<file path="config.mk">
export PLATFORM = ihp-sg13g2
export DESIGN_NAME = hamming_byte_decoder
export DESIGN_NICKNAME = d
export VERILOG_FILES = /design/src/rtl/hamming_pkg.sv /design/src/rtl/hamming84_decode.sv /design/src/rtl/hamming_byte_decoder.sv
export SDC_FILE = /design/constraint.sdc
export NUM_CORES = 1
export LEC_CHECK = 0
export BUFFER_PORTS_ARGS = -buffer_cell sg13g2_buf_2
export CELL_PAD_IN_SITES_DETAIL_PLACEMENT = 2
export CELL_PAD_IN_SITES_GLOBAL_PLACEMENT = 2
export CORE_MARGIN = 20
export CORE_UTILIZATION = 30
export DETAILED_ROUTE_END_ITERATION = 8
export PLACE_DENSITY_LB_ADDON = 0.3
export SKIP_CTS_REPAIR_TIMING = 1
export SYNTH_ARGS = -nofsm -noshare
export SYNTH_HDL_FRONTEND = slang
export SYNTH_SLANG_ARGS = --single-unit
</file>
<file path="constraint.sdc">
create_clock -name clock -period 2 [get_ports clock]
set_clock_uncertainty 0.05 [all_clocks]
set_input_delay 0.4 -clock clock [delete_from_list [all_inputs] [get_ports clock]]
set_output_delay 0.4 -clock clock [all_outputs]
set_load 0.02 [all_outputs]
</file>
<file path="src/rtl/hamming_pkg.sv">
// hamming_pkg: shared types and constants for the Hamming(8,4) byte decoder.
//   - pair_state_t : nibble pairing FSM states
//   - CW_*         : codeword bit positions (bit i = Hamming position i+1)
//   - dec_class_t  : decode classification of a single codeword
//   - DEFAULT_CNT_W: default width of the saturating error counters
//   - parity7      : even-parity helper over the seven Hamming bits
package hamming_pkg;

  typedef enum logic {
    WAIT_HI = 1'b0,
    WAIT_LO = 1'b1
  } pair_state_t;

  localparam int unsigned CW_P1 = 0;
  localparam int unsigned CW_P2 = 1;
  localparam int unsigned CW_D0 = 2;
  localparam int unsigned CW_P4 = 3;
  localparam int unsigned CW_D1 = 4;
  localparam int unsigned CW_D2 = 5;
  localparam int unsigned CW_D3 = 6;
  localparam int unsigned CW_P8 = 7;

  typedef enum logic [1:0] {
    CLASS_CLEAN  = 2'd0,
    CLASS_CORR   = 2'd1,
    CLASS_UNCORR = 2'd2
  } dec_class_t;

  localparam int unsigned DEFAULT_CNT_W = 16;

  function automatic logic parity7(input logic [6:0] v);
    return ^v;
  endfunction

endpackage

</file>
<file path="src/rtl/hamming84_decode.sv">
// hamming84_decode: combinational extended Hamming(8,4) SECDED decode.
// Ports:
//   codeword  in  8 : received codeword
//   nibble    out 4 : data nibble {d3,d2,d1,d0}, corrected where possible
//   dec_class out   : clean / corrected / uncorrectable
module hamming84_decode
  import hamming_pkg::*;
(
  input  logic [7:0] codeword,
  output logic [3:0] nibble,
  output dec_class_t dec_class
);

  logic [2:0] syndrome_s;
  logic       parity_s;
  logic [7:0] fixed_s;

  // Syndrome, overall parity, single-bit correction and classification.
  always_comb begin
    syndrome_s[0] = codeword[CW_P1] ^ codeword[CW_D0] ^ codeword[CW_D1] ^ codeword[CW_D3];
    syndrome_s[1] = codeword[CW_P2] ^ codeword[CW_D0] ^ codeword[CW_D2] ^ codeword[CW_D3];
    syndrome_s[2] = codeword[CW_P4] ^ codeword[CW_D1] ^ codeword[CW_D2] ^ codeword[CW_D3];
    parity_s      = parity7(codeword[6:0]) ^ codeword[CW_P8];
    fixed_s       = codeword;
    dec_class     = CLASS_CLEAN;
    if (parity_s) begin
      dec_class = CLASS_CORR;
      // A zero syndrome with odd parity means only the overall parity bit flipped.
      if (syndrome_s != 3'd0) begin
        fixed_s[syndrome_s - 3'd1] = ~codeword[syndrome_s - 3'd1];
      end else begin
        fixed_s = codeword;
      end
    end else if (syndrome_s != 3'd0) begin
      dec_class = CLASS_UNCORR;
    end else begin
      dec_class = CLASS_CLEAN;
    end
    nibble = {fixed_s[CW_D3], fixed_s[CW_D2], fixed_s[CW_D1], fixed_s[CW_D0]};
  end

endmodule

</file>
<file path="src/rtl/hamming_byte_decoder.sv">
// hamming_byte_decoder: decodes SECDED codewords, pairs nibbles into bytes
// (high nibble first) and presents them on a single-entry valid/ready register.
// Ports:
//   clock, reset (async, active-high)
//   io_in_valid/io_in_data    : codeword strobe and data, no backpressure
//   io_sync                   : drop any held high nibble
//   io_out_valid/ready/data/err : decoded byte handshake, err = uncorrectable nibble
//   io_overflow               : sticky, a formed byte found the output full
//   io_corr_count/io_uncorr_count : saturating per-codeword error statistics
module hamming_byte_decoder
  import hamming_pkg::*;
#(
  parameter int unsigned CNT_W = DEFAULT_CNT_W
) (
  input  logic             clock,
  input  logic             reset,
  input  logic             io_in_valid,
  input  logic [7:0]       io_in_data,
  input  logic             io_sync,
  output logic             io_out_valid,
  input  logic             io_out_ready,
  output logic [7:0]       io_out_data,
  output logic             io_out_err,
  output logic             io_overflow,
  output logic [CNT_W-1:0] io_corr_count,
  output logic [CNT_W-1:0] io_uncorr_count
);

  localparam logic [CNT_W-1:0] CNT_MAX = {CNT_W{1'b1}};

  logic [3:0]       dec_nibble_s;
  dec_class_t       dec_class_s;
  logic             s1_valid_r;
  logic [3:0]       s1_nibble_r;
  logic             s1_corr_r;
  logic             s1_uncorr_r;
  pair_state_t      state_r;
  pair_state_t      state_next_s;
  logic [3:0]       hi_nibble_r;
  logic [3:0]       hi_nibble_next_s;
  logic             hi_err_r;
  logic             hi_err_next_s;
  logic             form_s;
  logic [7:0]       byte_s;
  logic             byte_err_s;
  logic             out_valid_r;
  logic [7:0]       out_data_r;
  logic             out_err_r;
  logic             overflow_r;
  logic [CNT_W-1:0] corr_cnt_r;
  logic [CNT_W-1:0] uncorr_cnt_r;

  hamming84_decode u_decode (
    .codeword  (io_in_data),
    .nibble    (dec_nibble_s),
    .dec_class (dec_class_s)
  );

  // Stage 1: register the decoded nibble and its class flags.
  always_ff @(posedge clock or posedge reset) begin
    if (reset) begin
      s1_valid_r  <= 1'b0;
      s1_nibble_r <= 4'h0;
      s1_corr_r   <= 1'b0;
      s1_uncorr_r <= 1'b0;
    end else begin
      s1_valid_r <= io_in_valid;
      if (io_in_valid) begin
        s1_nibble_r <= dec_nibble_s;
        s1_corr_r   <= (dec_class_s == CLASS_CORR);
        s1_uncorr_r <= (dec_class_s == CLASS_UNCORR);
      end
    end
  end

  // Pairing FSM state and held high nibble.
  always_ff @(posedge clock or posedge reset) begin
    if (reset) begin
      state_r     <= WAIT_HI;
      hi_nibble_r <= 4'h0;
      hi_err_r    <= 1'b0;
    end else begin
      state_r     <= state_next_s;
      hi_nibble_r <= hi_nibble_next_s;
      hi_err_r    <= hi_err_next_s;
    end
  end

  // Pairing next-state; resync wins over a simultaneous stage-1 nibble.
  always_comb begin
    state_next_s     = state_r;
    hi_nibble_next_s = hi_nibble_r;
    hi_err_next_s    = hi_err_r;
    form_s           = 1'b0;
    byte_s           = 8'h00;
    byte_err_s       = 1'b0;
    if (io_sync) begin
      state_next_s     = WAIT_HI;
      hi_nibble_next_s = 4'h0;
      hi_err_next_s    = 1'b0;
    end else if (s1_valid_r) begin
      case (state_r)
        WAIT_HI: begin
          hi_nibble_next_s = s1_nibble_r;
          hi_err_next_s    = s1_uncorr_r;
          state_next_s     = WAIT_LO;
        end
        WAIT_LO: begin
          form_s       = 1'b1;
          byte_s       = {hi_nibble_r, s1_nibble_r};
          byte_err_s   = hi_err_r | s1_uncorr_r;
          state_next_s = WAIT_HI;
        end
        default: begin
          state_next_s = WAIT_HI;
        end
      endcase
    end else begin
      state_next_s = state_r;
    end
  end

  // Single-entry output register; a byte that finds it full is dropped.
  always_ff @(posedge clock or posedge reset) begin
    if (reset) begin
      out_valid_r <= 1'b0;
      out_data_r  <= 8'h00;
      out_err_r   <= 1'b0;
      overflow_r  <= 1'b0;
    end else if (form_s) begin
      if (!out_valid_r || io_out_ready) begin
        out_valid_r <= 1'b1;
        out_data_r  <= byte_s;
        out_err_r   <= byte_err_s;
      end else begin
        overflow_r <= 1'b1;
      end
    end else if (io_out_ready) begin
      out_valid_r <= 1'b0;
    end
  end

  // Saturating per-codeword error statistics.
  always_ff @(posedge clock or posedge reset) begin
    if (reset) begin
      corr_cnt_r   <= {CNT_W{1'b0}};
      uncorr_cnt_r <= {CNT_W{1'b0}};
    end else if (s1_valid_r) begin
      if (s1_corr_r && (corr_cnt_r != CNT_MAX)) begin
        corr_cnt_r <= corr_cnt_r + CNT_W'(1);
      end
      if (s1_uncorr_r && (uncorr_cnt_r != CNT_MAX)) begin
        uncorr_cnt_r <= uncorr_cnt_r + CNT_W'(1);
      end
    end
  end

  assign io_out_valid    = out_valid_r;
  assign io_out_data     = out_data_r;
  assign io_out_err      = out_err_r;
  assign io_overflow     = overflow_r;
  assign io_corr_count   = corr_cnt_r;
  assign io_uncorr_count = uncorr_cnt_r;

endmodule

</file>
Word-level counts from Yosys, hierarchy flattened --
Index checks and enable logic that the tools add are counted.
Storage, ports and cells: input bits 13, bits in registers 56, word-level logic and storage cells 83
Cells by class: add/subtract/negate cells 3, bitwise logic cells 14, order comparisons 2, eq/ne operators 6, reductions and logical operators 15, multiplexer cells 30
Operators by type and width (count):
- adder 16 x 1 -> 16 bit, second input constant | 2
- inequality test 16 bit, second input constant | 2
- two-way mux 8 bit | 3
- two-way mux 1 bit | 16
- two-way mux 7 bit | 2
- two-way mux 4 bit | 3
- AND reduction 2 bit | 6
- bitwise XOR 1 bit | 10
- bitwise mux 8 bit | 1
- parity 7 bit | 1
- < comparator 3 x 4 -> 1 bit, second input constant | 1
- two-way mux 2 bit | 2
- nonzero test 2 bit | 2
- binary-select mux 1 bit (select 3 bit) | 1
- demux 1 bit (select 3 bit) | 1
- >= comparator 3 x 1 -> 1 bit, second input constant | 1
- logical AND 1 bit | 3
- inverter 1 bit | 3
- nonzero test 3 bit | 1
- subtractor 3 x 1 -> 3 bit, second input constant | 1
- == test 2 x 1 -> 1 bit, second input constant | 1
- == test 2 bit, second input constant | 1
- inequality test 2 x 1 -> 1 bit, second input constant | 1
- inequality test 2 bit, second input constant | 1
- 4 further kinds | 4

Longest topological paths before layout --
Gate-level depths: netlist of the first run.
depth after elaboration 11, gate-level depth with buffers 8, depth with buffers taken out 6

By module --
Synthesis of the first run repeated with hierarchy kept, for this count alone.
Unflattened totals: cells, all modules 303, area total of the unflattened synthesis 5374.1 µm²
By module, submodules not included:
- hamming_byte_decoder | sequential area each 2743.4 µm², cells an instance 222, instances 1, area an instance 4468.9 µm²
- hamming84_decode | sequential area each 0.0 µm², cells an instance 81, instances 1, area an instance 905.2 µm²

Worst setup path after synthesis of the first run --
No wires, ideal clock.
path type input to register, start input io_in_data[6], end register s1_nibble_r[2], cell stages on the path 8, path buffers 2, setup slack 611 ps, arrival time 1211 ps, data required time 1822 ps, path through buf_8 xnor2_1 xnor2_1 and2_1 buf_2 nand3_1 or2_1 o21ai_1
On the way: cells in the longest elaborated chain, start to end 9, elaborated cells between the ends (all ways) 18, those cells by class 1 x add/sub; 2 x order compare; 7 x mux; 5 x bitwise; 3 x reduce/logical
Ends and longest elaborated chain:
- from (decl) | line hamming_byte_decoder.sv:18 | input logic [7:0] io_in_data,
- bitwise XOR 1 bit (on tied branches) | line hamming84_decode.sv:20, hamming84_decode.sv:21, hamming84_decode.sv:22
- subtractor 3 x 1 -> 3 bit | line hamming84_decode.sv:30 | fixed_s[syndrome_s - 3'd1] = ~codeword[syndrome_s - 3'd1];
- < comparator 3 x 4 -> 1 bit (not written as such) / >= comparator 3 x 1 -> 1 bit (equally long branches) | line hamming84_decode.sv:30
- logical AND 1 bit (not written as such) | line hamming84_decode.sv:30
- two-way mux 1 bit (not written as such) | line hamming84_decode.sv:30
- demux 1 bit (select 3 bit) | line hamming84_decode.sv:30
- bitwise mux 8 bit | line hamming84_decode.sv:30
- two-way mux 7 bit | line hamming84_decode.sv:29 | if (syndrome_s != 3'd0) begin
- two-way mux 7 bit (*) | line hamming84_decode.sv:26 | if (parity_s) begin
- to (signal assigned) | line hamming_byte_decoder.sv:69 | s1_nibble_r <= dec_nibble_s;
- to (decl) | line hamming_byte_decoder.sv:34 | logic [3:0] s1_nibble_r;
Mark *: on every way between the ends. The rest lies on a longest branch, timed or not. The select of a mux whose other input is x is not followed. A chain may end at the register's enable or synchronous reset.

Final worst setup path of the first run --
start register corr_cnt_r[0] (netlist: io_corr_count[0]), end register corr_cnt_r[14] (netlist: io_corr_count[14])
On the way: cells in the longest elaborated chain, start to end 3, elaborated cells between the ends (all ways) 4, those cells by class 1 x add/sub; 1 x eq/ne; 2 x reduce/logical
Ends and longest elaborated chain:
- from (decl) | line hamming_byte_decoder.sv:50 | logic [CNT_W-1:0] corr_cnt_r;
- from (signal assigned) | line hamming_byte_decoder.sv:146 | corr_cnt_r <= {CNT_W{1'b0}};
- from (signal assigned) | line hamming_byte_decoder.sv:150 | corr_cnt_r <= corr_cnt_r + CNT_W'(1);
- branches (longest 3 deep; another with adder 16 x 1 -> 16 bit)
Several ways; the timed one is not identified.

==> run_results.csv, run 1 <==
group,metric,value,unit
run_status,outcome,"completed",
power,p_int,0.00211,W
route,routed-via-count,1961,
synthesis,yosys_warnings,1,
route,ant_nets,0,
layout,fin_util,36.0,%
synthesis,synthTopCellsByArea,"dfrbpq_1 56%, xnor2_1 8.1%, mux2_1 5.2%",
floorplanning,die_h,167,um
floorplanning,row_count,32,
power,switching_share,21.5,%
sta,layout_min_cycle_time,1.42,ns
setup_path,crit_type,"reg -> reg",
synthesis,postSynthCellCount,256,
layout,drive_above_1_share,20.1,%
sta,maxSlewHeadroom,89.3,%
clock_network,clockBufferDepth,2,
clock_network,clk_latency,0.23,ns
placed_design,gp_congestion,0.494,
synthesis,syn_area,4870,um^2
layout,syn_to_final_growth,13.6,%
setup_path,cp.arrival,1.49,ns
synthesis,yosys.cell_count.top_type,"dfrbpq_1",
synthesis,synth_fp_nets,269,
run,maxCapViolations,0,
route,wl_per_cell,27.9,um
setup_path,worstPathRequired,2.07,ns
setup_path,r2r_slack,0.58,ns
setup_path,cp_slowest_cell,"dfrbpq_1",
setup_path,crit_top_cell,"and4_1",
sta,drv_slew,0,
sta,fin_crit_sh,71.2,%
power,max-vdd-ir-drop,8.69,mV
synthesis,ys.flop_type,"dfrbpq_1",
placed_design,dp_slack,0.373,ns
grt,grt_pass1_vias,2263,
route,drt_first_pass_iters,4,
power,power.switching,0.000580,W
floorplanning,nWellTaps,0,
setup_path,cp-start-kind,"flip-flop",
clock_network,cts_buffers,9,
synthesis,ys_seq_area_share,56.4,%
grt,grt-ovfl-total,0,
synthesis,syn_area_per_cell,19.0,um^2
clock_network,htreeDepth,3,
setup_path,crit_fanout,5,
clock_network,cts_tree,"done",
grt,grtUsageTotal,4.55,%
floorplanning,die_x,167,um
power,comb_power_share,16.7,%
sta,layout_setup_ws,0.577,ns
floorplanning,start_util,31.6,%
power,p_per_area,487,nW/um^2
floorplanning,io_pins,56,
power,power_leakage,631,nW
layout,antenna_cells,0,
sta,finalSetupTns,0,ns
synthesis,ys_seq_elements,56,
route,drcViolationCount,0,
synthesis,synth_top_area_share,56.4,%
sta,grt_setup_unrepaired,"no",
sta,finalHoldViolations,0,
synthesis,yosys.area.top_type,"dfrbpq_1",
hold_path,hold_path_class,"reg -> reg",
sta,fmax,703,MHz
grt,grt_pass1_wl,14600,um
floorplanning,fp.coreArea,15400,um^2
setup_path,endpoint_kind,"flip-flop",
synthesis,synth_cell_type_count,27,
grt,grt_max_degree,9,
sta,setup_viol,0,
sta,drv_fanout,0,
setup_path,crit_chain,"and4_1 -> and4_1 -> nand2b_1 -> nor2_1 -> and3_1 -> mux2_1",
grt,antenna_found_initial,0,
placed_design,hpwl,7270,um
sta,holdWs,0.237,ns
clock_network,root_buffer,"buf_4",
route,via_per_inst,5.98,
layout,fin_nets,343,
placed_design,io_buffers,55,
route,drtIter0Drc,58,
route,wl,9150,um
synthesis,synth_common_cells,"56 x dfrbpq_1, 28 x nand2_1, 27 x xnor2_1",
power,p_clk_share,14.4,%
power,pwr-share-seq,68.9,%
power,power.total,0.00269,W
floorplanning,die_area,28000,um^2
clock_network,clk_pin_slew,0.05,ns
sta,tightest_slew,0.268,ns
clock_network,clock_sinks,56,
setup_path,max_stage_delay,0.24,ns
[worst max-delay path: cells and delay by family, from the launching register on]
kind,cells,cell delay (ns)
and+or+nand+nor,5,0.86
DFF,1,0.24
muxes,1,0.16
[cell families (layout without fill, tap and decap cells)]
kind of cell           after synthesis  after routing  share of synthesized area (%)
AO/OA/AOI/OAI                       33             33                           6.41
multiplexers                        14             14                           5.22
AND/OR/NAND/NOR                    100            100                           18.7
flip-flops                          56             56                           56.4
XOR/XNOR                            36             36                           10.7
buffers and inverters               17             89                           2.57
[cell type report]
| type | instances | area, um^2 |
|---|---|---|
| Fill cell | 1043 | 9850 |
| Clock buffer | 9 | 131 |
| Sequential cell | 56 | 2740 |
| Multi-Input combinational cell | 183 | 2000 |
| Inverter | 13 | 70.8 |
| Timing Repair Buffer | 67 | 588 |
[layer usage]
layer,wire length [um],part of all wire (%),track usage [%],vias to the layer above
Metal5,0,0,0,-
Metal4,30,0.33,0,0
Metal3,4210,46,7.40,9
Metal2,4910,54,11.2,888
Metal1,-,-,-,1064
[cell usage in the layout, fill, tap and decap left out]
| cell | synthesis | routed |
|---|---|---|
| dfrbpq_1 | 56 | 56 |
| buf_2 | 1 | 56 |
| nand2_1 | 28 | 28 |
| xnor2_1 | 27 | 27 |
| a21oi_1 | 17 | 17 |
| mux2_1 | 14 | 14 |
| nor2_1 | 14 | 14 |
| inv_1 | 13 | 13 |
| nand3_1 | 12 | 12 |
| o21ai_1 | 12 | 12 |
| buf_1 | 1 | 11 |
| xor2_1 | 9 | 9 |
| nand4_1 | 9 | 9 |
| buf_4 | 1 | 9 |
| nand2b_1 | 7 | 7 |
| nor3_1 | 6 | 6 |
| and4_1 | 6 | 6 |
| nor2b_1 | 4 | 4 |
| and2_1 | 4 | 4 |
| and3_1 | 4 | 4 |
| a21o_1 | 3 | 3 |
| nand3b_1 | 2 | 2 |
| or2_1 | 2 | 2 |
| nor4_1 | 1 | 1 |
| a22oi_1 | 1 | 1 |
| nor3_2 | 1 | 1 |
[power by group through the flow]
stage	combinational, W	clock, W	sequential, W
finish	0.000450	0.000388	0.00186
global route	0.000502	0.000447	0.00188
CTS	0.000467	0.000411	0.00186
detailed placement	0.000463	0	0.00188
global placement	0.000452	0	0.00188
floorplan	0.000200	0	0.00194
[registers in the layout (all words and copies together), names as in the netlist]
name and count:
s1_uncorr_r 1, io_corr_count 16, s1_valid_r 1, io_out_data 8
s1_corr_r 1, io_out_valid 1, io_overflow 1, io_out_err 1
s1_nibble_r 4, hi_err_r 1, state_r 1, io_uncorr_count 16
hi_nibble_r 4
[final timing paths]
check,start,endpoint,depth (start not counted)
setup / recovery,io_corr_count[0],io_corr_count[14],6
hold / removal,io_overflow,io_overflow,2
setup reg to reg,io_corr_count[0],io_corr_count[14],6
hold reg to reg,io_overflow,io_overflow,2
max in group asynchronous,reset,hi_nibble_r[2],4
min in group asynchronous,reset,io_uncorr_count[13],2
[stage by stage]
stage                     std cells  cell area (um^2)
final                           328              5530
after global routing            328              5530
after detailed placement        319              5400
after global placement          319              5400
after floorplan                 256              4870
after CTS                       328              5530
Note: power is estimated with default switching activity, not from simulation.
==> run 2, diff against run 1 <==
clock period = 1.35 ns   (was 2 ns; I/O delays follow)
==> run 2 against run 1 <==
Net effect: count of clock-buffer cells in the layout unchanged; register-to-register slack got worse by 0.50 ns; global-route usage increased by 0.17 points; cell area increased by 4.5%; power increased by 51%; critical endpoint is now io_uncorr_count[14]; largest cell class unchanged.
==> run_results.csv, run 2 (synthesis gave the netlist of run 1 again) <==
group,metric,value,unit
route,drt_first_pass_iters,3,
floorplanning,fp.coreArea,15400,um^2
sta,maxSlewHeadroom,90.1,%
floorplanning,row_count,32,
clock_network,clk_latency,0.23,ns
route,wl_metal3,4380,um
sta,drv_slew,0,
setup_path,critPathLaunch,"s1_uncorr_r",
clock_network,cts_tree,"done",
route,drtIter0Drc,44,
clock_network,root_buffer,"buf_4",
placed_design,io_buffers,55,
placed_design,hpwl,7820,um
sta,finalSetupTns,0,ns
setup_path,critical_path.reg2reg.endpoint,"io_uncorr_count[14]",
hold_path,holdPathEnd,"hi_nibble_r[2]",
floorplanning,die_area,28000,um^2
setup_path,crit_type,"reg -> reg",
sta,drv_fanout,0,
clock_network,clk_pin_slew,0.05,ns
route,top_layer,"Metal4",
layout,fin_util,37.6,%
grt,grtUsageTotal,4.71,%
route,dr_wl_metal4,44,um
layout,drive_above_1_share,20.3,%
placed_design,gp_congestion,0.501,
floorplanning,io_pins,56,
power,max-vdd-ir-drop,7.48,mV
hold_path,hold_path_class,"in -> reg",
power,power_leakage,612,nW
route,via_per_inst,5.68,
setup_path,worstPathRequired,1.42,ns
hold_path,hold_path.startpoint,"io_sync",
route,wl_per_cell,27.1,um
setup_path,r2r_slack,0.07,ns
route,drcViolationCount,0,
run_status,outcome,"completed",
layout,final_cell_mix,"59 x buf_2, 55 x dfrbpq_1, 37 x buf_1",
run,maxCapViolations,0,
sta,tightest_slew,0.247,ns
layout,final_common_cell,"buf_2",
clock_network,clockBufferDepth,2,
sta,finalHoldViolations,0,
floorplanning,nWellTaps,0,
layout,fill_cells,1054,
layout,syn_to_final_growth,18.7,%
layout,final-instance-count-excl-fill,359,
placed_design,post-place-cells,347,
route,wl_metal2,5320,um
setup_path,crit_fanout,4,
sta,fin_crit_sh,94.5,%
setup_path,endpoint_kind,"flip-flop",
setup_path,cp.arrival,1.35,ns
sta,fmax,784,MHz
setup_path,reg2reg_from,"s1_uncorr_r",
setup_path,r2r_cells,6,
sta,grt_setup_unrepaired,"yes",
clock_network,clock_sinks,56,
grt,grt_pass1_wl,15200,um
clock_network,cts_buffers,9,
hold_path,hold_depth,2,
route,ant_nets,0,
floorplanning,die_h,167,um
floorplanning,start_util,31.6,%
sta,setup_viol,0,
grt,grt_pass1_vias,2326,
layout,fin_nets,374,
power,p_per_area,703,nW/um^2
grt,grt_max_degree,9,
sta,layout_min_cycle_time,1.28,ns
route,routed-via-count,2039,
route,wl,9740,um
layout,antenna_cells,0,
clock_network,htreeDepth,3,
layout,regArea,2750,um^2
grt,grt-ovfl-total,0,
grt,antenna_found_initial,0,
setup_path,cp-start-kind,"flip-flop",
floorplanning,die_x,167,um
layout,multi_input_area,2000,um^2
-- run 2: final cells by class --
type / count / area share, %
Clock buffer: 9 / 2.26
Sequential cell: 56 / 47.5
Timing Repair Buffer: 98 / 14.4
Multi-Input combinational cell: 183 / 34.6
Inverter: 13 / 1.26
-- run 2: how the worst max path moves through the flow --
stage                     cells past startpoint                  end  slack [ns]
after detailed placement                      7       s1_nibble_r[3]        0.01
after floorplan                               6    io_corr_count[14]        0.05
after global placement                        7       s1_nibble_r[2]        0.05
final                                         6  io_uncorr_count[14]        0.07
after global routing                          6     io_corr_count[7]      -0.009
after CTS                                     6  io_uncorr_count[14]        0.05
-- run 2: worst max-delay path: stages, from the launching register on --
cell and delay [ns]:
dfrbpq_1 0.22, nand2_1 0.13, nor3_2 0.13, and3_1 0.19
and2_1 0.12, and3_1 0.16, mux2_1 0.17
-- run 2: layer usage --
layer	up-vias	GRT usage, %
Metal2	906	11.9
Metal1	1129	-
Metal3	4	7.51
Metal4	0	0
Metal5	-	0
-- run 2: power by group --
group          total (W)  switching (W)  internal (W)
Clock           0.000572       0.000325      0.000246
Sequential       0.00270       0.000107       0.00260
Combinational   0.000790       0.000452      0.000337
Total            0.00407       0.000885       0.00318
-- run 2: through the flow --
stage	total power (W)	cell area, um^2	worst slack, ns	hold slack, ns
global route	0.00426	5780	-0.00921	0.134
CTS	0.00412	5760	0.0520	0.147
finish	0.00407	5780	0.0741	0.153
floorplan	0.00317	4870	0.0520	0.219
global placement	0.00352	5630	0.0507	0.220
detailed placement	0.00355	5630	0.0109	0.226
